The PDK used here is IHP SG13G2 with a modified .lib file: the timing, capacitance and power values were changed, while the .lef, .gds and wire RC files are unchanged. All results below are for the modified .lib, and differ from what the original PDK gives.

--- config.mk ---
export PLATFORM = ihp-sg13g2
export DESIGN_NAME = muldiv_seq
export DESIGN_NICKNAME = d
export VERILOG_FILES = /design/src/rtl/muldiv_seq.sv
export SDC_FILE = /design/constraint.sdc
export NUM_CORES = 1
export LEC_CHECK = 0
export BUFFER_PORTS_ARGS = -buffer_cell sg13g2_buf_2
export CORE_MARGIN = 25
export CORE_UTILIZATION = 60
export DETAILED_ROUTE_END_ITERATION = 10
export LIB_FILES = /design/modified/sg13g2_stdcell_typ_1p20V_25C.lib
export PLACE_DENSITY = 0.85
export SLEW_MARGIN = 20
export SYNTH_ARGS = -nofsm -noshare
export SYNTH_HDL_FRONTEND = slang
export SYNTH_SLANG_ARGS = --single-unit
--- constraint.sdc ---
create_clock -name clk -period 6.12 [get_ports clk]
set_input_delay 1.224 -clock clk [delete_from_list [all_inputs] [get_ports clk]]
set_output_delay 1.224 -clock clk [all_outputs]
set_load 0.01 [all_outputs]
--- src/rtl/muldiv_seq.sv ---
// muldiv_seq: sequential multiply / divide / shift unit for the execute stage.
//
// Multiply (shift-add) and divide (restoring) iterate one bit per cycle over
// WIDTH cycles; shifts and divide-by-zero finish straight away.
// Signed or unsigned operation is selected per request.
//
// Handshake: start is sampled only on an edge where busy=0. The operands and
// op/sgn are latched on that edge. Later changes on op, sgn, a and b have no
// effect. A start that arrives while busy=1 is dropped, not queued. done is a
// one-cycle pulse, and busy is low during that cycle. res_lo/res_hi are valid
// from the done cycle and hold their value until the next done. divbyzero and
// ovf are high only together with done.
//
// Ports:
//   clk        clock, rising edge
//   rst        synchronous reset, active low
//   start      operation request
//   op         00 shl, 01 mul, 10 div, 11 shr
//   sgn        1 = signed mul/div and arithmetic shr
//   a, b       operands (b[SHW-1:0] is the shift amount)
//   busy       pipeline stall, high from the cycle after accept until done
//   done       result-valid pulse
//   res_lo     product low / quotient / shift result
//   res_hi     product high / remainder / zero for shifts
//   divbyzero  division had b == 0
//   ovf        signed MIN / -1 division
//   dbg_state  current FSM state (IDLE=0, PREP=1, RUN=2, FIX=3, FIN=4)
module muldiv_seq #(
    parameter int WIDTH = 16,
    parameter int SHW   = $clog2(WIDTH)
) (
    input  logic             clk,
    input  logic             rst,
    input  logic             start,
    input  logic [1:0]       op,
    input  logic             sgn,
    input  logic [WIDTH-1:0] a,
    input  logic [WIDTH-1:0] b,
    output logic             busy,
    output logic             done,
    output logic [WIDTH-1:0] res_lo,
    output logic [WIDTH-1:0] res_hi,
    output logic             divbyzero,
    output logic             ovf,
    output logic [2:0]       dbg_state
);

    localparam logic [1:0] OP_SHL = 2'b00;
    localparam logic [1:0] OP_MUL = 2'b01;
    localparam logic [1:0] OP_DIV = 2'b10;
    localparam logic [1:0] OP_SHR = 2'b11;

    localparam logic [WIDTH-1:0] MIN_VAL = {1'b1, {(WIDTH-1){1'b0}}};

    typedef enum logic [2:0] {
        S_IDLE = 3'd0,
        S_PREP = 3'd1,
        S_RUN  = 3'd2,
        S_FIX  = 3'd3,
        S_FIN  = 3'd4
    } state_t;

    state_t           state_q, state_d;
    logic [1:0]       op_q, op_d;
    logic             sgn_q, sgn_d;
    logic [WIDTH-1:0] a_q, a_d;
    logic [WIDTH-1:0] b_q, b_d;
    logic [WIDTH-1:0] mag_q, mag_d;      // multiplicand or divisor magnitude
    logic [WIDTH-1:0] hi_q, hi_d;        // product high / partial remainder
    logic [WIDTH-1:0] lo_q, lo_d;        // multiplier / dividend-quotient
    logic [SHW-1:0]   cnt_q, cnt_d;
    logic             neg_lo_q, neg_lo_d;
    logic             neg_hi_q, neg_hi_d;
    logic             dbz_q, dbz_d;
    logic             ovf_pend_q, ovf_pend_d;
    logic             busy_q, busy_d;
    logic             done_q, done_d;
    logic [WIDTH-1:0] res_lo_q, res_lo_d;
    logic [WIDTH-1:0] res_hi_q, res_hi_d;
    logic             divbyzero_q, divbyzero_d;
    logic             ovf_q, ovf_d;

    // Datapath helpers
    logic               a_neg, b_neg;
    logic [WIDTH-1:0]   a_mag, b_mag;
    logic [SHW-1:0]     shamt;
    logic [WIDTH-1:0]   shl_res, shr_log, shr_ari;
    logic [WIDTH:0]     mul_sum;
    logic [WIDTH:0]     div_shift, div_diff;
    logic [2*WIDTH-1:0] prod_neg;

    assign a_neg = sgn_q & a_q[WIDTH-1];
    assign b_neg = sgn_q & b_q[WIDTH-1];
    assign a_mag = a_neg ? -a_q : a_q;
    assign b_mag = b_neg ? -b_q : b_q;

    assign shamt   = b[SHW-1:0];
    assign shl_res = a << shamt;
    assign shr_log = a >> shamt;
    assign shr_ari = $signed(a) >>> shamt;

    // Multiply step: add the multiplicand when the multiplier LSB is set. Then
    // shift the (WIDTH+1)-bit sum right into the {hi,lo} accumulator.
    assign mul_sum = {1'b0, hi_q} + (lo_q[0] ? {1'b0, mag_q} : {(WIDTH+1){1'b0}});

    // Restoring divide step: the next dividend bit enters the remainder. A
    // clear borrow bit (div_diff[WIDTH]) means the divisor fit.
    assign div_shift = {hi_q, lo_q[WIDTH-1]};
    assign div_diff  = div_shift - {1'b0, mag_q};

    assign prod_neg = -{hi_q, lo_q};

    always_comb begin
        state_d     = state_q;
        op_d        = op_q;
        sgn_d       = sgn_q;
        a_d         = a_q;
        b_d         = b_q;
        mag_d       = mag_q;
        hi_d        = hi_q;
        lo_d        = lo_q;
        cnt_d       = cnt_q;
        neg_lo_d    = neg_lo_q;
        neg_hi_d    = neg_hi_q;
        dbz_d       = dbz_q;
        ovf_pend_d  = ovf_pend_q;
        busy_d      = busy_q;
        done_d      = 1'b0;
        res_lo_d    = res_lo_q;
        res_hi_d    = res_hi_q;
        divbyzero_d = 1'b0;
        ovf_d       = 1'b0;

        case (state_q)
            S_IDLE: begin
                if (start) begin
                    op_d       = op;
                    sgn_d      = sgn;
                    a_d        = a;
                    b_d        = b;
                    dbz_d      = 1'b0;
                    ovf_pend_d = sgn && (op == OP_DIV) && (a == MIN_VAL) && (b == '1);
                    busy_d     = 1'b1;
                    case (op)
                        OP_SHL: begin
                            lo_d    = shl_res;
                            hi_d    = '0;
                            state_d = S_FIN;
                        end
                        OP_SHR: begin
                            lo_d    = sgn ? shr_ari : shr_log;
                            hi_d    = '0;
                            state_d = S_FIN;
                        end
                        OP_MUL: begin
                            state_d = S_PREP;
                        end
                        default: begin
                            if (b == '0) begin
                                // The divide-by-zero result is preset here.
                                // The iteration is skipped.
                                lo_d    = '1;
                                hi_d    = a;
                                dbz_d   = 1'b1;
                                state_d = S_FIN;
                            end else begin
                                state_d = S_PREP;
                            end
                        end
                    endcase
                end
            end

            S_PREP: begin
                hi_d     = '0;
                cnt_d    = SHW'(WIDTH - 1);
                neg_lo_d = a_neg ^ b_neg;
                neg_hi_d = a_neg;   // remainder follows the dividend sign
                if (op_q == OP_MUL) begin
                    mag_d = a_mag;
                    lo_d  = b_mag;
                end else begin
                    mag_d = b_mag;
                    lo_d  = a_mag;
                end
                state_d = S_RUN;
            end

            S_RUN: begin
                if (op_q == OP_MUL) begin
                    hi_d = mul_sum[WIDTH:1];
                    lo_d = {mul_sum[0], lo_q[WIDTH-1:1]};
                end else if (!div_diff[WIDTH]) begin
                    hi_d = div_diff[WIDTH-1:0];
                    lo_d = {lo_q[WIDTH-2:0], 1'b1};
                end else begin
                    hi_d = div_shift[WIDTH-1:0];
                    lo_d = {lo_q[WIDTH-2:0], 1'b0};
                end
                cnt_d = cnt_q - 1'b1;
                if (cnt_q == '0) begin
                    state_d = S_FIX;
                end
            end

            S_FIX: begin
                if (op_q == OP_MUL) begin
                    if (neg_lo_q) begin
                        {hi_d, lo_d} = prod_neg;
                    end
                end else begin
                    if (neg_lo_q) begin
                        lo_d = -lo_q;
                    end
                    if (neg_hi_q) begin
                        hi_d = -hi_q;
                    end
                end
                state_d = S_FIN;
            end

            S_FIN: begin
                res_lo_d    = lo_q;
                res_hi_d    = hi_q;
                done_d      = 1'b1;
                divbyzero_d = dbz_q;
                ovf_d       = ovf_pend_q;
                busy_d      = 1'b0;
                state_d     = S_IDLE;
            end

            default: begin
                busy_d  = 1'b0;
                state_d = S_IDLE;
            end
        endcase
    end

    always_ff @(posedge clk) begin
        if (!rst) begin
            state_q     <= S_IDLE;
            op_q        <= '0;
            sgn_q       <= 1'b0;
            a_q         <= '0;
            b_q         <= '0;
            mag_q       <= '0;
            hi_q        <= '0;
            lo_q        <= '0;
            cnt_q       <= '0;
            neg_lo_q    <= 1'b0;
            neg_hi_q    <= 1'b0;
            dbz_q       <= 1'b0;
            ovf_pend_q  <= 1'b0;
            busy_q      <= 1'b0;
            done_q      <= 1'b0;
            res_lo_q    <= '0;
            res_hi_q    <= '0;
            divbyzero_q <= 1'b0;
            ovf_q       <= 1'b0;
        end else begin
            state_q     <= state_d;
            op_q        <= op_d;
            sgn_q       <= sgn_d;
            a_q         <= a_d;
            b_q         <= b_d;
            mag_q       <= mag_d;
            hi_q        <= hi_d;
            lo_q        <= lo_d;
            cnt_q       <= cnt_d;
            neg_lo_q    <= neg_lo_d;
            neg_hi_q    <= neg_hi_d;
            dbz_q       <= dbz_d;
            ovf_pend_q  <= ovf_pend_d;
            busy_q      <= busy_d;
            done_q      <= done_d;
            res_lo_q    <= res_lo_d;
            res_hi_q    <= res_hi_d;
            divbyzero_q <= divbyzero_d;
            ovf_q       <= ovf_d;
        end
    end

    assign busy      = busy_q;
    assign done      = done_q;
    assign res_lo    = res_lo_q;
    assign res_hi    = res_hi_q;
    assign divbyzero = divbyzero_q;
    assign ovf       = ovf_q;
    assign dbg_state = state_q;

endmodule

--- ihp-sg13g2_excerpts/config.mk ---
# Some lines of ihp-sg13g2/config.mk
# A value set with ?= is a default, which the design's own settings replace.
export DONT_USE_CELLS += \
sg13g2_lgcp_1 \
sg13g2_sighold \
sg13g2_slgcp_1 \
sg13g2_dfrbp_2
export MIN_ROUTING_LAYER    ?= Metal2
export MAX_ROUTING_LAYER    ?= Metal5
--- ihp-sg13g2_excerpts/tech.lef ---
# Some lines of ihp-sg13g2/lef/sg13g2_tech.lef
LAYER Metal2
  TYPE ROUTING ;
  DIRECTION VERTICAL ;
  PITCH 0.48 ;
  WIDTH 0.20 ;
END Metal2
LAYER Metal3
  TYPE ROUTING ;
  DIRECTION HORIZONTAL ;
  PITCH 0.42 ;
  WIDTH 0.20 ;
END Metal3
LAYER Metal4
  TYPE ROUTING ;
  DIRECTION VERTICAL ;
  PITCH 0.48 ;
  WIDTH 0.20 ;
END Metal4
LAYER Metal5
  TYPE ROUTING ;
  DIRECTION HORIZONTAL ;
  PITCH 0.42 ;
  WIDTH 0.20 ;
END Metal5
# Some lines of ihp-sg13g2/lef/sg13g2_stdcell.lef
SITE CoreSite
  CLASS CORE ;
  SIZE 0.48 BY 3.78 ;
END CoreSite
--- ihp-sg13g2_excerpts/setRC.tcl ---
# Some lines of ihp-sg13g2/setRC.tcl
# Resistance in kohm and capacitance in pF, per um of wire. Final timing uses extracted values instead.
set_layer_rc -layer Metal2 -resistance 2.53519E-03 -capacitance 1.69121E-04
set_layer_rc -layer Metal3 -resistance 1.54329E-03 -capacitance 1.82832E-04
set_layer_rc -layer Metal4 -resistance 6.31424E-04 -capacitance 1.66454E-04
set_layer_rc -layer Metal5 -resistance 6.84051E-04 -capacitance 8.57431E-05
set_wire_rc -signal -resistance 2.07259E-03 -capacitance 1.73072E-04
set_wire_rc -clock -resistance 2.48603E-03 -capacitance 1.44812E-04
--- ihp-sg13g2_excerpts/modified/cells.lib ---
/* Modified .lib (not the original IHP SG13G2 values) */
/* Excerpt of the modified library that the flow read. Cells: for some kinds of gate, the type with
   the most total area after synthesis (run 1). Some cells of the worst setup path after synthesis
   (run 1) are included. Delay tables are given for some arcs of that path, cut to the rows and
   columns near its slews and loads. Of an arc's conditions, only those that set its delay on the
   path are kept. The other tables are samples, cut to their first index points. Other cells,
   attributes and tables are omitted. */
/* /design/modified/sg13g2_stdcell_typ_1p20V_25C.lib (modified) */
library (sg13g2_stdcell_typ_1p20V_25C) {
  delay_model : table_lookup;
  capacitive_load_unit (1,pf);
  leakage_power_unit : "1pW";
  time_unit : "1ns";
  voltage_unit : "1V";
  input_threshold_pct_fall : 50;
  input_threshold_pct_rise : 50;
  nom_voltage : 1.2;
  output_threshold_pct_fall : 50;
  output_threshold_pct_rise : 50;
  slew_lower_threshold_pct_fall : 20;
  slew_lower_threshold_pct_rise : 20;
  slew_upper_threshold_pct_fall : 80;
  slew_upper_threshold_pct_rise : 80;
  power_lut_template (POWER_7x7ds1) {
    variable_1 : input_transition_time;
    variable_2 : total_output_net_capacitance;
  }
  lu_table_template (TIMING_DELAY_7x7ds1) {
    variable_1 : input_net_transition;
    variable_2 : total_output_net_capacitance;
  }
  power_lut_template (passive_POWER_7x1ds1) {
    variable_1 : input_transition_time;
  }
  cell (sg13g2_a21oi_1) {
    area : 9.072;
    cell_leakage_power : 64.1071;
    pin (Y) {
      direction : "output";
      function : "!((A1*A2)+B1)";
      max_capacitance : 0.3;
      timing () {
        related_pin : "A2";
        timing_sense : negative_unate;
        timing_type : combinational;
        cell_fall (TIMING_DELAY_7x7ds1) {
          index_1 ("0.0966, 0.174, 0.3294");
          index_2 ("0.001, 0.0234, 0.039");
          values ( \
            "0.0790525, 0.191385, 0.261735", \
            "0.0996869, 0.226636, 0.299818", \
            "0.128387, 0.28477, 0.366453" \
          );
        }
      }
    }
    pin (A1) {
      direction : "input";
      capacitance : 0.00226044;
      rise_capacitance : 0.00223944;
      fall_capacitance : 0.00228144;
    }
    pin (A2) {
      direction : "input";
      capacitance : 0.00228712;
      rise_capacitance : 0.00232187;
      fall_capacitance : 0.00225237;
    }
    pin (B1) {
      direction : "input";
      capacitance : 0.00215872;
      rise_capacitance : 0.0022116;
      fall_capacitance : 0.00210584;
    }
  }
  cell (sg13g2_and2_1) {
    area : 9.072;
    cell_leakage_power : 50.9157;
    pin (X) {
      direction : "output";
      function : "(A*B)";
      max_capacitance : 0.3;
      timing () {
        related_pin : "A";
        timing_sense : positive_unate;
        timing_type : combinational;
        cell_rise (TIMING_DELAY_7x7ds1) {
          index_1 ("0.0186, 0.0966, 0.174");
          index_2 ("0.001, 0.0234, 0.039");
          values ( \
            "0.11138, 0.226938, 0.300359", \
            "0.165458, 0.282652, 0.355945", \
            "0.200946, 0.319528, 0.393201" \
          );
        }
      }
    }
    pin (A) {
      direction : "input";
      capacitance : 0.00183064;
      rise_capacitance : 0.00183195;
      fall_capacitance : 0.00182933;
    }
    pin (B) {
      direction : "input";
      capacitance : 0.00182601;
      rise_capacitance : 0.00186444;
      fall_capacitance : 0.00178757;
    }
  }
  cell (sg13g2_buf_1) {
    area : 7.2576;
    cell_leakage_power : 48.5395;
    pin (X) {
      direction : "output";
      function : "A";
      max_capacitance : 0.3;
      timing () {
        related_pin : "A";
        timing_sense : positive_unate;
        timing_type : combinational;
        cell_rise (TIMING_DELAY_7x7ds1) {
          index_1 ("0.0966, 0.174, 0.3294");
          index_2 ("0.001, 0.0234, 0.039");
          values ( \
            "0.0954204, 0.171612, 0.221806", \
            "0.119356, 0.196396, 0.246494", \
            "0.152844, 0.23311, 0.283114" \
          );
        }
      }
      internal_power () {
        related_pin : "A";
        rise_power (POWER_7x7ds1) {
          index_1 ("0.0186, 0.0966");
          index_2 ("0.001, 0.0234");
          values ( \
            "0.00708588, 0.00759428", \
            "0.00674938, 0.0071661" \
          );
        }
      }
    }
    pin (A) {
      direction : "input";
      capacitance : 0.00169754;
      rise_capacitance : 0.00171955;
      fall_capacitance : 0.00167554;
    }
  }
  cell (sg13g2_dfrbpq_1) {
    area : 48.9888;
    cell_leakage_power : 296.099;
    pin (Q) {
      direction : "output";
      function : "IQ";
      max_capacitance : 0.3;
      timing () {
        related_pin : "CLK";
        timing_sense : non_unate;
        timing_type : rising_edge;
        cell_rise (TIMING_DELAY_7x7ds1) {
          index_1 ("0.0186, 0.0966, 0.174");
          index_2 ("0.001, 0.0234");
          values ( \
            "0.314187, 0.445328", \
            "0.389705, 0.522001", \
            "0.4413, 0.573352" \
          );
        }
      }
    }
    pin (CLK) {
      direction : "input";
      capacitance : 0.00229883;
      rise_capacitance : 0.00246456;
      fall_capacitance : 0.00210549;
      internal_power () {
        rise_power (passive_POWER_7x1ds1) {
          index_1 ("0.0186, 0.0966");
          values ( \
            "0.00817463, 0.00788877" \
          );
        }
      }
    }
    pin (D) {
      direction : "input";
      capacitance : 0.00117828;
      rise_capacitance : 0.00116991;
      fall_capacitance : 0.00118667;
    }
    pin (RESET_B) {
      direction : "input";
      capacitance : 0.00422193;
      rise_capacitance : 0.00423017;
      fall_capacitance : 0.00421506;
    }
    ff (IQ,IQN) {
      clear : "RESET_B'";
      clocked_on : "CLK";
      next_state : "D";
    }
  }
  cell (sg13g2_inv_1) {
    area : 5.4432;
    cell_leakage_power : 30.2415;
    pin (Y) {
      direction : "output";
      function : "!(A)";
      max_capacitance : 0.3;
      timing () {
        related_pin : "A";
        timing_sense : negative_unate;
        timing_type : combinational;
        cell_rise (TIMING_DELAY_7x7ds1) {
          index_1 ("0.0186, 0.0966, 0.174");
          index_2 ("0.001, 0.0234");
          values ( \
            "0.0246776, 0.101876", \
            "0.0478001, 0.152855", \
            "0.0593512, 0.193236" \
          );
        }
      }
    }
    pin (A) {
      direction : "input";
      capacitance : 0.00237998;
      rise_capacitance : 0.00242294;
      fall_capacitance : 0.00233704;
    }
  }
  cell (sg13g2_mux2_1) {
    area : 18.144;
    cell_leakage_power : 133.023;
    pin (X) {
      direction : "output";
      function : "(!S*A0)+(S*A1)";
      max_capacitance : 0.3;
      timing () {
        related_pin : "A0";
        timing_sense : positive_unate;
        timing_type : combinational;
        cell_rise (TIMING_DELAY_7x7ds1) {
          index_1 ("0.0186, 0.0966");
          index_2 ("0.001, 0.0234, 0.039");
          values ( \
            "0.126753, 0.240055, 0.311273", \
            "0.18373, 0.297566, 0.368939" \
          );
        }
      }
      internal_power () {
        related_pin : "S";
        rise_power (POWER_7x7ds1) {
          index_1 ("0.0186, 0.0966");
          index_2 ("0.001, 0.0234");
          values ( \
            "0.0058999, 0.00614729", \
            "0.00584053, 0.00607537" \
          );
        }
      }
    }
    pin (A0) {
      direction : "input";
      capacitance : 0.00286397;
      rise_capacitance : 0.0029077;
      fall_capacitance : 0.00282022;
    }
    pin (A1) {
      direction : "input";
      capacitance : 0.00297115;
      rise_capacitance : 0.00301471;
      fall_capacitance : 0.00292759;
    }
    pin (S) {
      direction : "input";
      capacitance : 0.00520182;
      rise_capacitance : 0.00524949;
      fall_capacitance : 0.00515415;
    }
  }
  cell (sg13g2_nand2_1) {
    area : 7.2576;
    cell_leakage_power : 50.3723;
    pin (Y) {
      direction : "output";
      function : "!(A*B)";
      max_capacitance : 0.3;
    }
    pin (A) {
      direction : "input";
      capacitance : 0.00216445;
      rise_capacitance : 0.00219573;
      fall_capacitance : 0.00213317;
    }
    pin (B) {
      direction : "input";
      capacitance : 0.00223359;
      rise_capacitance : 0.00232202;
      fall_capacitance : 0.00214515;
    }
  }
  cell (sg13g2_nand4_1) {
    area : 10.8864;
    pin (Y) {
      direction : "output";
      function : "!(A*B*C*D)";
      max_capacitance : 0.3;
      timing () {
        related_pin : "B";
        timing_sense : negative_unate;
        timing_type : combinational;
        cell_fall (TIMING_DELAY_7x7ds1) {
          index_1 ("0.0186, 0.0966, 0.174");
          index_2 ("0.001, 0.0234");
          values ( \
            "0.114669, 0.401209", \
            "0.156338, 0.452772", \
            "0.186013, 0.501668" \
          );
        }
      }
    }
    pin (A) {
      direction : "input";
      capacitance : 0.00215327;
      rise_capacitance : 0.00217685;
      fall_capacitance : 0.00212969;
    }
    pin (B) {
      direction : "input";
      capacitance : 0.00225775;
      rise_capacitance : 0.00233023;
      fall_capacitance : 0.00218527;
    }
    pin (C) {
      direction : "input";
      capacitance : 0.0022718;
      rise_capacitance : 0.00235381;
      fall_capacitance : 0.00218979;
    }
    pin (D) {
      direction : "input";
      capacitance : 0.00224951;
      rise_capacitance : 0.00234095;
      fall_capacitance : 0.00215806;
    }
  }
  cell (sg13g2_nor2_1) {
    area : 7.2576;
    cell_leakage_power : 53.071;
    pin (Y) {
      direction : "output";
      function : "!(A+B)";
      max_capacitance : 0.3;
    }
    pin (A) {
      direction : "input";
      capacitance : 0.00310149;
      rise_capacitance : 0.00307242;
      fall_capacitance : 0.00313056;
    }
    pin (B) {
      direction : "input";
      capacitance : 0.00297744;
      rise_capacitance : 0.00305263;
      fall_capacitance : 0.00290225;
    }
  }
  cell (sg13g2_nor4_1) {
    area : 10.8864;
    pin (Y) {
      direction : "output";
      function : "!(A+B+C+D)";
      max_capacitance : 0.3;
      timing () {
        related_pin : "C";
        timing_sense : negative_unate;
        timing_type : combinational;
        cell_rise (TIMING_DELAY_7x7ds1) {
          index_1 ("0.0186, 0.0966, 0.174");
          index_2 ("0.001, 0.0234, 0.039");
          values ( \
            "0.128873, 0.481203, 0.723175", \
            "0.160467, 0.515311, 0.758121", \
            "0.182882, 0.547626, 0.790625" \
          );
        }
      }
    }
    pin (A) {
      direction : "input";
      capacitance : 0.00304648;
      rise_capacitance : 0.00301145;
      fall_capacitance : 0.00308151;
    }
    pin (B) {
      direction : "input";
      capacitance : 0.00306306;
      rise_capacitance : 0.00305375;
      fall_capacitance : 0.00307236;
    }
    pin (C) {
      direction : "input";
      capacitance : 0.00303178;
      rise_capacitance : 0.00304589;
      fall_capacitance : 0.00301765;
    }
    pin (D) {
      direction : "input";
      capacitance : 0.00288924;
      rise_capacitance : 0.00298295;
      fall_capacitance : 0.00279554;
    }
  }
  cell (sg13g2_o21ai_1) {
    area : 9.072;
    cell_leakage_power : 65.8528;
    pin (Y) {
      direction : "output";
      function : "!((A1+A2)*B1)";
      max_capacitance : 0.3;
      timing () {
        related_pin : "B1";
        timing_sense : negative_unate;
        timing_type : combinational;
        when : "(!A1 * A2)";
        cell_fall (TIMING_DELAY_7x7ds1) {
          index_1 ("0.0186, 0.0966");
          index_2 ("0.001, 0.0234");
          values ( \
            "0.0473254, 0.194403", \
            "0.079544, 0.255603" \
          );
        }
      }
    }
    pin (A1) {
      direction : "input";
      capacitance : 0.00266352;
      rise_capacitance : 0.0027367;
      fall_capacitance : 0.00259035;
    }
    pin (A2) {
      direction : "input";
      capacitance : 0.00263907;
      rise_capacitance : 0.00278676;
      fall_capacitance : 0.00249139;
    }
    pin (B1) {
      direction : "input";
      capacitance : 0.00253561;
      rise_capacitance : 0.0026067;
      fall_capacitance : 0.00246452;
    }
  }
  cell (sg13g2_or2_1) {
    area : 9.072;
    cell_leakage_power : 71.2349;
    pin (X) {
      direction : "output";
      function : "(A+B)";
      max_capacitance : 0.3;
      timing () {
        related_pin : "A";
        timing_sense : positive_unate;
        timing_type : combinational;
        cell_rise (TIMING_DELAY_7x7ds1) {
          index_1 ("0.0186, 0.0966, 0.174");
          index_2 ("0.001, 0.0234");
          values ( \
            "0.0586214, 0.127235", \
            "0.0972716, 0.166429", \
            "0.122197, 0.192259" \
          );
        }
      }
    }
    pin (A) {
      direction : "input";
      capacitance : 0.00259219;
      rise_capacitance : 0.00258227;
      fall_capacitance : 0.0026021;
    }
    pin (B) {
      direction : "input";
      capacitance : 0.00241198;
      rise_capacitance : 0.00246641;
      fall_capacitance : 0.00235753;
    }
  }
  cell (sg13g2_tiehi) {
    area : 7.2576;
    cell_leakage_power : 26.7104;
    pin (L_HI) {
      direction : "output";
      function : "1";
    }
  }
  cell (sg13g2_xnor2_1) {
    area : 14.5152;
    cell_leakage_power : 75.9591;
    pin (Y) {
      direction : "output";
      function : "!(A^B)";
      max_capacitance : 0.3;
      timing () {
        related_pin : "A";
        timing_sense : non_unate;
        timing_type : combinational;
        cell_rise (TIMING_DELAY_7x7ds1) {
          index_1 ("0.0186, 0.0966");
          index_2 ("0.001, 0.0234");
          values ( \
            "0.097369, 0.333683", \
            "0.146669, 0.391264" \
          );
        }
      }
    }
    pin (A) {
      direction : "input";
      capacitance : 0.00455365;
      rise_capacitance : 0.00458053;
      fall_capacitance : 0.00452677;
    }
    pin (B) {
      direction : "input";
      capacitance : 0.00412153;
      rise_capacitance : 0.00413878;
      fall_capacitance : 0.00410428;
    }
  }
}
(results with the modified .lib)
Word level (Yosys, flattened, before mapping):

Cells that the tools add are included.

* bitwise logic cells: 4
* shifts and indexed selects: 3
* reduce and logical (&&, ||, !) cells: 18
* add/subtract/negate cells: 8
* equal/unequal tests: 18
* muxes and demuxes: 35

Operators with widths (count)
* two-way mux 16 bit: 19
* one-hot mux 16 bit (4 select lines): 2
* negation 16 bit: 4
* one-hot mux 16 bit (3 select lines): 1
* == test 16 bit (second input constant): 2
* negation 32 bit: 1
* one-hot mux 16 bit (2 select lines): 1
* adder 16 x 16 -> 17 bit: 1
* subtractor 17 x 16 -> 17 bit: 1
* zero test 16 bit: 1
* left shift 16 x 4 -> 16 bit: 1
* >> shifter 16 x 4 -> 16 bit: 1
* >>> shifter 16 x 4 -> 16 bit: 1
* one-hot mux 3 bit (4 select lines): 1
* two-way mux 3 bit: 3
* != test 3 bit (second input constant): 3
* != test 2 bit (second input constant): 4
* one-hot mux 4 bit (2 select lines): 1
* AND reduction 2 bit: 4
* == test 3 x 2 -> 1 bit (second input constant): 2
* one-hot mux 3 bit (2 select lines): 1
* AND reduction 6 bit: 1
* OR reduction 3 bit: 2
* two-way mux 1 bit: 5
* 18 further kinds: 23

* word-level logic and storage cells: 105
* register bits after elaboration: 130
* input port bits: 38

Depth between registers and ports, before layout:

Gate-level depths: netlist (run 1).

* depth after elaboration: 5
* mapped depth: 17
* gate-level depth less buffers: 10

Least setup slack after synthesis (run 1):

OpenSTA, ideal clock, no wires.

* path kind: input-to-reg
* start: in b[0]
* end: reg hi_q[14]
* data arrival time: 3.022 ns
* stages on the path: 13
* path slack: 2.841 ns
* path through: buf_4 nor4_1 nand4_1 a21oi_1 nand2_1 a221oi_1 buf_1 buf_4 o21ai_1 nand2_1 nand4_1 nor4_1 a21oi_1

* cells in the longest elaborated chain, start to end: 3

Ends and longest elaborated chain
* from (decl): line 38 `input logic [WIDTH-1:0] b,`
* zero test 16 bit: line 159 `if (b == '0) begin`
* != test 3 bit (no line)
* AND reduction 6 bit (no line)
* to (signal assigned): line 267 `hi_q <= hi_d;`
* to (decl): line 69 `logic [WIDTH-1:0] hi_q, hi_d;`

Every way passes these cells.
A chain may end at the register's enable or synchronous reset.

Final worst setup path (run 1):

* start: reg lo_q[15]
* end: reg hi_q[6]

* cells in the longest elaborated chain, start to end: 4

Ends and longest elaborated chain
* from (decl): line 70 `logic [WIDTH-1:0] lo_q, lo_d;`
* from (signal assigned): line 268 `lo_q <= lo_d;`
* negation 32 bit or subtractor 17 x 16 -> 17 bit (tied branches): line 111, 109
* two-way mux 16 bit (on tied branches): line 208, 193
* two-way mux 16 bit (on tied branches): line 207, 190
* one-hot mux 16 bit (4 select lines) (*): line 134 `case (state_q)`

Mark *: on every way between the ends. The rest lies on a longest branch, timed or not. The select of a mux whose other input is x is not followed.

Cells and area after synthesis (run 1), for the excerpt's cell types:

Instances and area
* dfrbpq_1: count 130, area 6368.5 µm²
* mux2_1: count 124, area 2249.9 µm²
* buf_1: count 186, area 1349.9 µm²
* o21ai_1: count 145, area 1315.4 µm²
* a21oi_1: count 134, area 1215.6 µm²
* nor2_1: count 157, area 1139.4 µm²
* xnor2_1: count 65, area 943.5 µm²
* nand2_1: count 125, area 907.2 µm²
* and2_1: count 97, area 880.0 µm²
* nor4_1: count 26, area 283.0 µm²
* inv_1: count 44, area 239.5 µm²
* nand4_1: count 18, area 196.0 µm²
* or2_1: count 12, area 108.9 µm²
* tiehi: count 1, area 7.3 µm²
* types not in the excerpt (24): count 397, area 4746.8 µm²
* total: count 1661, area 21951.0 µm²

Worst setup path after synthesis (run 1), arc by arc:

OpenSTA, ideal clock, no wires.

* path kind: input-to-reg
* input arrival: 1.2240 ns

Arcs
* buf_4: arc A to X, transitions fall to fall, input transition 0.0000 ns, output load 0.0356 pF, cell delay 0.0890 ns, output arrival 1.3130 ns
* nor4_1: arc A to Y, transitions fall to rise, input transition 0.0472 ns, output load 0.0050 pF, cell delay 0.2275 ns, output arrival 1.5406 ns
* nand4_1: arc A to Y, transitions rise to fall, input transition 0.1944 ns, output load 0.0053 pF, cell delay 0.2328 ns, output arrival 1.7734 ns
* a21oi_1: arc A1 to Y, transitions fall to rise, input transition 0.1947 ns, output load 0.0070 pF, cell delay 0.1425 ns, output arrival 1.9158 ns
* nand2_1: arc B to Y, transitions rise to fall, input transition 0.1024 ns, output load 0.0045 pF, cell delay 0.1244 ns, output arrival 2.0402 ns
* a221oi_1: arc A2 to Y, transitions fall to rise, input transition 0.0752 ns, output load 0.0017 pF, cell delay 0.1602 ns, output arrival 2.2005 ns
* buf_1: arc A to X, transitions rise to rise, input transition 0.1015 ns, output load 0.0057 pF, cell delay 0.1129 ns, output arrival 2.3133 ns
* buf_4: arc A to X, transitions rise to rise, input transition 0.0418 ns, output load 0.0254 pF, cell delay 0.1188 ns, output arrival 2.4322 ns
* o21ai_1: arc B1 to Y, transitions rise to fall, input transition 0.0496 ns, output load 0.0022 pF, cell delay 0.0682 ns, output arrival 2.5004 ns
* nand2_1: arc B to Y, transitions fall to rise, input transition 0.0670 ns, output load 0.0023 pF, cell delay 0.0755 ns, output arrival 2.5759 ns
* nand4_1: arc B to Y, transitions rise to fall, input transition 0.0596 ns, output load 0.0030 pF, cell delay 0.1628 ns, output arrival 2.7387 ns
* nor4_1: arc C to Y, transitions fall to rise, input transition 0.1249 ns, output load 0.0023 pF, cell delay 0.1898 ns, output arrival 2.9286 ns
* a21oi_1: arc A2 to Y, transitions rise to fall, input transition 0.1474 ns, output load 0.0012 pF, cell delay 0.0936 ns, output arrival 3.0222 ns

* data arrival time: 3.0222 ns
* required time: 5.8634 ns
* path slack: 2.8413 ns

(results with the modified .lib)
==> results.toml, run 1 <==
[outcome]
status = "complete, but fails checks"
violations = "fanout limit"

[final_layout]
nNetsFinal = 1872
synthToLayoutAreaGrowth_pct = 10.2
layout-drive-gt1-share = 0.0769
diodes = 0
seq_area_mm2 = 0.00637
fill_cells = 1796
multi_input_area_mm2 = 0.0133

[critical_path]
worstSetupStartpointType = "flop"
critPathMaxFanout = 8
cp_top_family = "simple AND/OR/NAND/NOR gates"
reg2reg_to = "hi_q[6]$_SDFFE_PN0P_"
worst-path-buf-inv = 2
cp_slowest_stage_delay_ps = 490
arrival_ps = 4220
reg2reg_depth = 12
critical_path_class = "reg2reg"
path_cells = "nand2b_1, nand3_1, nand4_1, a22oi_1, a21oi_2, o21ai_1, nand4_1, buf_1, buf_1, nor4_2, xnor2_1, o21ai_1"
crit_path_start = "lo_q[15]$_SDFFE_PN0P_"
crit_path_end_kind = "flop"
required_ps = 6250
crit_path_top_delay_cell = "dfrbpq_1"
reg2reg_from = "lo_q[15]$_SDFFE_PN0P_"
rrSetupSlack_ps = 2030

[sta]
setup_violations = 0
finalCritPeriodShare = 0.668
finalHoldViolCount = 0
fin_crit_ps = 4090
maxSlewViolCount = 0
drv_fanout = 1
tns_ps = 0
relSlewSlack = 0.727
tightest_slew_ps = 684
clock.fmax_mhz = 245
rsz0062_at_grt = "false"
skew_ps = 12.5

[logic_synthesis]
syn_area_mm2 = 0.0220
synth_top_cell_area_share = 0.290
synth_top_area_cell = "dfrbpq_1"
synth_most_common_cell = "buf_1"
synthXorXnorAreaFrac = 0.0516
synth_seq_cells = 130
synth_comb_area_leader = "simple AND/OR/NAND/NOR gates"
synth_compound_area_frac = 0.182
ys.flop_type = "dfrbpq_1"
netlist_instances = 1661
yosys_warnings = 1
synthTopCellsByArea = "dfrbpq_1 (29%), mux2_1 (10%), buf_1 (6.1%), o21ai_1 (6.0%), a21oi_1 (5.5%)"
muxShareOfSynthArea = 0.115
ys_types = 38
netlist_top_cells_count = "buf_1 (186), nor2_1 (157), o21ai_1 (145)"
synth.avg_cell_area_um2 = 13.2
ys_seq_area_frac = 0.290
synthSimpleGateAreaFrac = 0.256

[placement]
gp_congestion = 0.550
hpwl_um = 42300
portBuffers = 76

[min_path]
hold_end = "cnt_q[3]$_SDFFE_PN0P_"
hold_class = "reg2reg"
whs_path_depth = 2
hp-start = "cnt_q[3]$_SDFFE_PN0P_"

[global_route]
antenna_found_initial = 0
grt_pass1_wl_um = 82500
grt_max_degree = 17
track_usage = 0.121
grt-ovfl-total = 0
grt_pass1_vias = 11800

[route]
num_vias = 12800
drc = 0
avgRoutedWirePerCell_um = 29.7
drt-total-wl_um = 54400
firstDrtPassIters = 5
ant_nets = 0
drt-initial-drc-count = 1197
via_per_inst = 6.95

[floorplanning]
nWellTaps = 0
core-area_mm2 = 0.0360
initial_core_util = 0.610
pin_count = 77
row_count = 50
die_x_um = 241
die_h_um = 241
dieArea_mm2 = 0.0582

[pwr]
power_leakage_uw = 0.424
powerDensity_mw_per_mm2 = 119
finalPower_uw = 2870
vdd_drop_max_mv = 2.67

[cts]
cts_hold_buf = 0
post-cts-setup-buffers = 0
clock-sinks = 130
clockBufferDepth = 3
numCtsBuffers = 49
cts-root-buf = "buf_8"
htreeDepth = 5
clk_latency_ps = 400
cts_resized = 0
clk_pin_slew_ps = 30
cts_tree = "built"

[run]
drv_cap = 0
[layout by cell type, fill, tap and decap left out, types with 46 or more instances in the layout]
master / synthesis / routed
nand2_1: 125 / 125
buf_1: 186 / 159
tiehi: 1 / 130
inv_1: 44 / 46
and2_1: 97 / 97
nor3_1: 53 / 53
buf_2: 37 / 76
o21ai_1: 145 / 145
mux2_1: 124 / 124
a221oi_1: 51 / 51
nor2_1: 157 / 157
a21oi_1: 134 / 134
xnor2_1: 65 / 65
dfrbpq_1: 130 / 130
[flip-flops by register name, summed over array words and instances, names as in the netlist]
signal,flops
a_q,16
b_q,16
busy,1
cnt_q,4
dbg_state,3
dbz_q,1
divbyzero,1
done,1
hi_q,16
lo_q,16
mag_q,16
neg_hi_q,1
neg_lo_q,1
op_q,2
ovf,1
ovf_pend_q,1
res_hi,16
res_lo,16
sgn_q,1
[metal layers]
layer   track usage  share of wire  up-vias  wire (um)
Metal3        0.173           0.41      899      22100
Metal5    0.0000595         0.0026        -        140
Metal1            -              -     6014          -
Metal4       0.0131           0.11       18       6090
Metal2        0.317           0.48     5819      26000
[final cells by class]
type / instances / share of cell area
tie cells: 130 / 0.0390
flip-flops and latches: 130 / 0.263
repair buffers: 235 / 0.0762
clock buffers: 49 / 0.0622
clock inverters: 2 / 0.000450
inverters: 47 / 0.0108
multi-input cells: 1241 / 0.548
[report_power, final]
group / internal (uW) / total, uW / switching [uW]
Sequential: 924 / 983 / 58.3
Clock: 958 / 1240 / 279
Combinational: 239 / 654 / 415
Total: 2120 / 2870 / 753
[tightest hold or removal path: stages (launching register included)]
cell      delay [ps]
dfrbpq_1         350
inv_1             60
a21oi_1           70
[cell families (layout without fill, tap and decap cells)]
kind of cell | after synthesis | count (layout)
DFF | 130 | 130
xor gates and xnor gates | 78 | 78
muxes | 131 | 131
AOI/OAI and AO/OA | 392 | 392
and+or+nand+nor | 640 | 640
other | 1 | 130
buffers and inverters | 289 | 333
[stage by stage]
stage / cell area [um^2] / hold slack [ps] / util / std cells / setup slack (ps)
final: 24200 / 552 / 0.672 / 1834 / 2030
after floorplan: 22900 / 486 / - / 1790 / 2840
after global routing: 24200 / 588 / 0.672 / 1834 / 1830
after global placement: 22700 / 507 / 0.630 / 1783 / 2010
after CTS: 24200 / 546 / 0.672 / 1834 / 2130
after detailed placement: 22700 / 531 / 0.630 / 1783 / 1920
[worst max path at each step]
stage	to	slack (ps)	depth (start not counted)
floorplan	hi_q[14]$_SDFFE_PN0P_	2840	13
global placement	hi_q[8]$_SDFFE_PN0P_	2010	12
detailed placement	hi_q[8]$_SDFFE_PN0P_	1920	12
CTS	hi_q[6]$_SDFFE_PN0P_	2130	12
global route	hi_q[5]$_SDFFE_PN0P_	1830	12
finish	hi_q[6]$_SDFFE_PN0P_	2030	12
Power figures use the tool's default switching activity.
==> run 2, diff against run 1 <==
--- a/config.mk
+++ b/config.mk
@@ -7,7 +7,7 @@
 export LEC_CHECK = 0
 export BUFFER_PORTS_ARGS = -buffer_cell sg13g2_buf_2
 export CORE_MARGIN = 25
-export CORE_UTILIZATION = 60
+export CORE_UTILIZATION = 57
 export DETAILED_ROUTE_END_ITERATION = 10
 export LIB_FILES = /design/modified/sg13g2_stdcell_typ_1p20V_25C.lib
 export PLACE_DENSITY = 0.85
==> constraint.sdc (replaced) <==
create_clock -name clk -period 3.6 [get_ports clk]
set_input_delay 0.72 -clock clk [delete_from_list [all_inputs] [get_ports clk]]
set_output_delay 0.72 -clock clk [all_outputs]
set_load 0.01 [all_outputs]
(results with the modified .lib)
==> run 2 against run 1 <==
Net effect: final area increased by 1.5%; routed wire length increased by 2.4%; first-iteration DRC count increased by 15%; combinational power increased by 79%; clock power increased by 71%; die area increased by 4.2%; power increased by 72%; highest routed layer unchanged; final cell count increased by 2.5%; the flow still finishes with violations (fanout limit); setup slack got worse by 1800 ps; critical path depth unchanged; clock-buffer cell count unchanged.
==> results.toml, run 2 (synthesis gave the netlist of run 1 again) <==
[route]
firstDrtPassIters = 5
avgRoutedWirePerCell_um = 29.6
drc = 0
ant_nets = 0
num_vias = 12900
drt-total-wl_um = 55700
via_per_inst = 6.87
drt-initial-drc-count = 1378

[critical_path]
arrival_ps = 3430
reg2reg_depth = 12
crit_path_end_kind = "flop"
critPathMaxFanout = 7
worstSetupStartpointType = "flop"
critical_path_class = "reg2reg"
required_ps = 3700

[global_route]
grt-ovfl-total = 0
grt_max_degree = 17
grt_pass1_vias = 12100
grt_pass1_wl_um = 85200
antenna_found_initial = 0
track_usage = 0.119

[run]
drv_cap = 0

[final_layout]
mostFrequentLayoutCell = "buf_1"
diodes = 0
layout-drive-gt1-share = 0.0809
fill_cells = 1931
nNetsFinal = 1918
final_cell_mix = "buf_1 (194), nor2_1 (157), o21ai_1 (145)"
synthToLayoutAreaGrowth_pct = 11.8

[cts]
cts-root-buf = "buf_8"
numCtsBuffers = 49
htreeDepth = 5
cts_resized = 0
clk_pin_slew_ps = 30
cts_tree = "built"
clk_latency_ps = 400
cts_hold_buf = 0
clock-sinks = 130
clockBufferDepth = 3
post-cts-setup-buffers = 0

[floorplanning]
die_h_um = 246
pin_count = 77
row_count = 51
core-area_mm2 = 0.0377
nWellTaps = 0
die_x_um = 246
initial_core_util = 0.583
dieArea_mm2 = 0.0606

[sta]
drv_fanout = 1
tightest_slew_ps = 543
skew_ps = 18.1
rsz0062_at_grt = "false"
maxSlewViolCount = 0
setup_violations = 0
fin_crit_ps = 3330
tns_ps = 0
relSlewSlack = 0.784
finalCritPeriodShare = 0.926
holdWs_ps = 551
clock.fmax_mhz = 300
finalHoldViolCount = 0

[placement]
hpwl_um = 44000
portBuffers = 76
gp_congestion = 0.602

[outcome]
violations = "fanout limit"
status = "complete, but fails checks"

[pwr]
p_seq_frac = 0.335
vdd_drop_max_mv = 6.45
power_leakage_uw = 0.459
swShare = 0.264
p_switching_uw = 1310
powerDensity_mw_per_mm2 = 202
internal_power_uw = 3640
p_comb_frac = 0.237
power_frac_clock = 0.428

[min_path]
whs_path_depth = 2
hold_class = "reg2reg"
-- run 2: cell types whose count changed in the layout (fill, tap and decap cells not counted) --
cell,change
buf_1,+35
buf_2,+11
-- run 2: cell type report --
cell class                      instances  area, um^2  share of cell area
Inverter                               47         261              0.0106
Tie cell                              130         943              0.0384
Sequential cell                       130        6370               0.259
Clock buffer                           49        1500              0.0613
Clock inverter                          2        10.9            0.000444
Timing Repair Buffer                  281        2200              0.0895
Multi-Input combinational cell       1241       13300               0.540
-- run 2: path summary, 6_finish.rpt --
check,start,to,slack [ps]
max,hi_q[3]$_SDFFE_PN0P_,hi_q[11]$_SDFFE_PN0P_,270
min,cnt_q[3]$_SDFFE_PN0P_,cnt_q[3]$_SDFFE_PN0P_,550
max reg2reg,hi_q[3]$_SDFFE_PN0P_,hi_q[11]$_SDFFE_PN0P_,270
min reg2reg,cnt_q[3]$_SDFFE_PN0P_,cnt_q[3]$_SDFFE_PN0P_,550
-- run 2: critical path, stage by stage (launching register included) --
cell and delay, ps:
dfrbpq_1 390, buf_1 150, buf_1 170, inv_1 190, a21oi_1 160, and2_1 170, a221oi_1 450, and2_1 330
a221oi_1 140, and4_1 250, nor4_1 300, and2_1 260, a221oi_1 80
-- run 2: metal layers --
layer   vias to the layer above  routed length, um  global-route usage
Metal1                     6104                  -                   -
Metal2                     5803              25800               0.303
Metal3                      988              23000               0.173
Metal4                       22               6720              0.0130
Metal5                        -                176                   0
-- run 2: through the flow --
stage / std cells / utilization / power, uW / setup slack, ps / instance area [um^2]
floorplan: 1790 / - / 2530 / 825 / 22900
global placement: 1829 / 0.611 / 2760 / 323 / 23000
CTS: 1880 / 0.652 / 4920 / 359 / 24500
detailed placement: 1829 / 0.611 / 2800 / 223 / 23000
finish: 1880 / 0.652 / 4950 / 268 / 24500
global route: 1880 / 0.652 / 5160 / 163 / 24500
-- run 2: power groups by stage --
stage / Combinational (uW) / Clock (uW) / Sequential [uW]
finish: 1170 / 2120 / 1660
global route: 1280 / 2200 / 1670
CTS: 1140 / 2120 / 1660
detailed placement: 1130 / 0 / 1670
global placement: 1090 / 0 / 1670
floorplan: 924 / 0 / 1600
==> run 3, diff against run 2 <==
--- a/config.mk
+++ b/config.mk
@@ -10,7 +10,7 @@
 export CORE_UTILIZATION = 57
 export DETAILED_ROUTE_END_ITERATION = 10
 export LIB_FILES = /design/modified/sg13g2_stdcell_typ_1p20V_25C.lib
-export PLACE_DENSITY = 0.85
+export PLACE_DENSITY = 0.91
 export SLEW_MARGIN = 20
 export SYNTH_ARGS = -nofsm -noshare
 export SYNTH_HDL_FRONTEND = slang
(results with the modified .lib)
==> run 3 against run 2 <==
Net effect: the flow still finishes with violations (fanout limit); final cell count shrank 0.59%; first-iteration DRC count grew 8.9%; clock skew grew 0.73 ps; setup slack lost 44 ps; critical path depth shrank 1; final area shrank 0.39%; power shrank 0.10%; sequential cell count is the same; routed wire length grew 1.9%; die area is the same; sequential share of layout area grew 0.10 points; highest routed layer unchanged.
==> results.toml, run 3 (synthesis gave the netlist of run 1 again) <==
[critical_path]
arrival_ps = 3500
crit_path_end_kind = "flop"
reg2reg_from = "mag_q[2]$_SDFFE_PN0P_"
crit_path_start = "mag_q[2]$_SDFFE_PN0P_"
cp_slowest_stage_delay_ps = 490
path_common_cell = "nand2_1"
path_cells = "inv_1, nand2_1, nand4_1, a22oi_1, a21oi_2, o21ai_1, and4_1, buf_1, nand2_1, mux2_1, a21oi_1"
required_ps = 3720
critical_path_class = "reg2reg"
crit_path_top_delay_cell = "dfrbpq_1"
critPathMaxFanout = 7
worstSetupStartpointType = "flop"

[global_route]
grt_max_degree = 17
track_usage = 0.120
grt-ovfl-total = 0
grt_pass1_vias = 12000
grt_pass1_wl_um = 85400
antenna_found_initial = 0

[sta]
skew_ps = 18.8
tns_ps = 0
setup_violations = 0
finalHoldViolCount = 0
rsz0062_at_grt = "false"
holdWs_ps = 533
tightest_slew_ps = 680
clock.fmax_mhz = 296
maxSlewViolCount = 0
drv_fanout = 1
fin_crit_ps = 3380
relSlewSlack = 0.729
finalCritPeriodShare = 0.938

[route]
wirelength_metal2_um = 26100
drt-total-wl_um = 56800
avgRoutedWirePerCell_um = 30.4
wl_metal4_um = 7350
drt-initial-drc-count = 1501
ant_nets = 0
dr_wl_metal3_um = 23100
drc = 0
num_vias = 13100
via_per_inst = 7.02
firstDrtPassIters = 5

[placement]
portBuffers = 76
gp_congestion = 0.557
hpwl_um = 44100

[cts]
clock-sinks = 130
clk_pin_slew_ps = 30
clockBufferDepth = 3
numCtsBuffers = 49
cts_hold_buf = 0
cts_tree = "built"
htreeDepth = 5
cts-root-buf = "buf_8"
post-cts-setup-buffers = 0
clk_latency_ps = 410
cts_resized = 0

[floorplanning]
pin_count = 77
dieArea_mm2 = 0.0606
initial_core_util = 0.583
core-area_mm2 = 0.0377
die_h_um = 246
row_count = 51
die_x_um = 246
nWellTaps = 0

[pwr]
vdd_drop_max_mv = 5.23
power_leakage_uw = 0.464
powerDensity_mw_per_mm2 = 202

[final_layout]
mostFrequentLayoutCell = "buf_1"
nNetsFinal = 1907
synthToLayoutAreaGrowth_pct = 11.4
layout-drive-gt1-share = 0.0765
final_cell_mix = "buf_1 (192), nor2_1 (157), o21ai_1 (145)"
fill_cells = 1902
diodes = 0

[outcome]
status = "complete, but fails checks"
violations = "fanout limit"

[min_path]
hp-start = "cnt_q[3]$_SDFFE_PN0P_"
hold_class = "reg2reg"

[run]
drv_cap = 0
==> run 3: cell type report <==
class | instances | area (um^2) | area share
repair buffers | 270 | 2100 | 0.0859
clock buffers | 49 | 1500 | 0.0615
inverters | 47 | 261 | 0.0107
tie cells | 130 | 943 | 0.0386
flip-flops and latches | 130 | 6370 | 0.261
clock inverters | 2 | 10.9 | 0.000445
multi-input cells | 1241 | 13300 | 0.542
==> run 3: per-stage QoR <==
| step | utilization | std cells | setup WS, ps | instance area [um^2] | power, uW |
|---|---|---|---|---|---|
| floorplan | - | 1790 | 825 | 22900 | 2530 |
| global placement | 0.609 | 1818 | 324 | 22900 | 2730 |
| detailed placement | 0.609 | 1818 | 184 | 22900 | 2780 |
| CTS | 0.649 | 1869 | 307 | 24400 | 4910 |
| global route | 0.649 | 1869 | 2.02 | 24400 | 5130 |
| finish | 0.649 | 1869 | 224 | 24400 | 4950 |
==> run 3: final timing paths <==
path	end	slack, ps	cells past startpoint
min reg2reg	cnt_q[3]$_SDFFE_PN0P_	530	2
min	cnt_q[3]$_SDFFE_PN0P_	530	2
max	hi_q[1]$_SDFFE_PN0P_	220	11
max reg2reg	hi_q[1]$_SDFFE_PN0P_	220	11
==> run 3: worst max-delay path: cells and delay by family, from the launching register on <==
| kind | cells | cell delay (ps) |
|---|---|---|
| buf+inv | 2 | 400 |
| flops | 1 | 490 |
| mux | 1 | 300 |
| compound gates | 4 | 760 |
| simple gates | 4 | 1160 |
==> run 3: where the power goes <==
group          internal, uW  switching [uW]  total [uW]
Sequential             1570            89.4        1660
Clock                  1630             487        2120
Combinational           430             739        1170
Total                  3630            1320        4950
==> run 3: per-layer routing <==
layer	track usage	share of wire
Metal2	0.303	0.46
Metal5	0	0.0043
Metal4	0.0155	0.13
Metal3	0.175	0.41
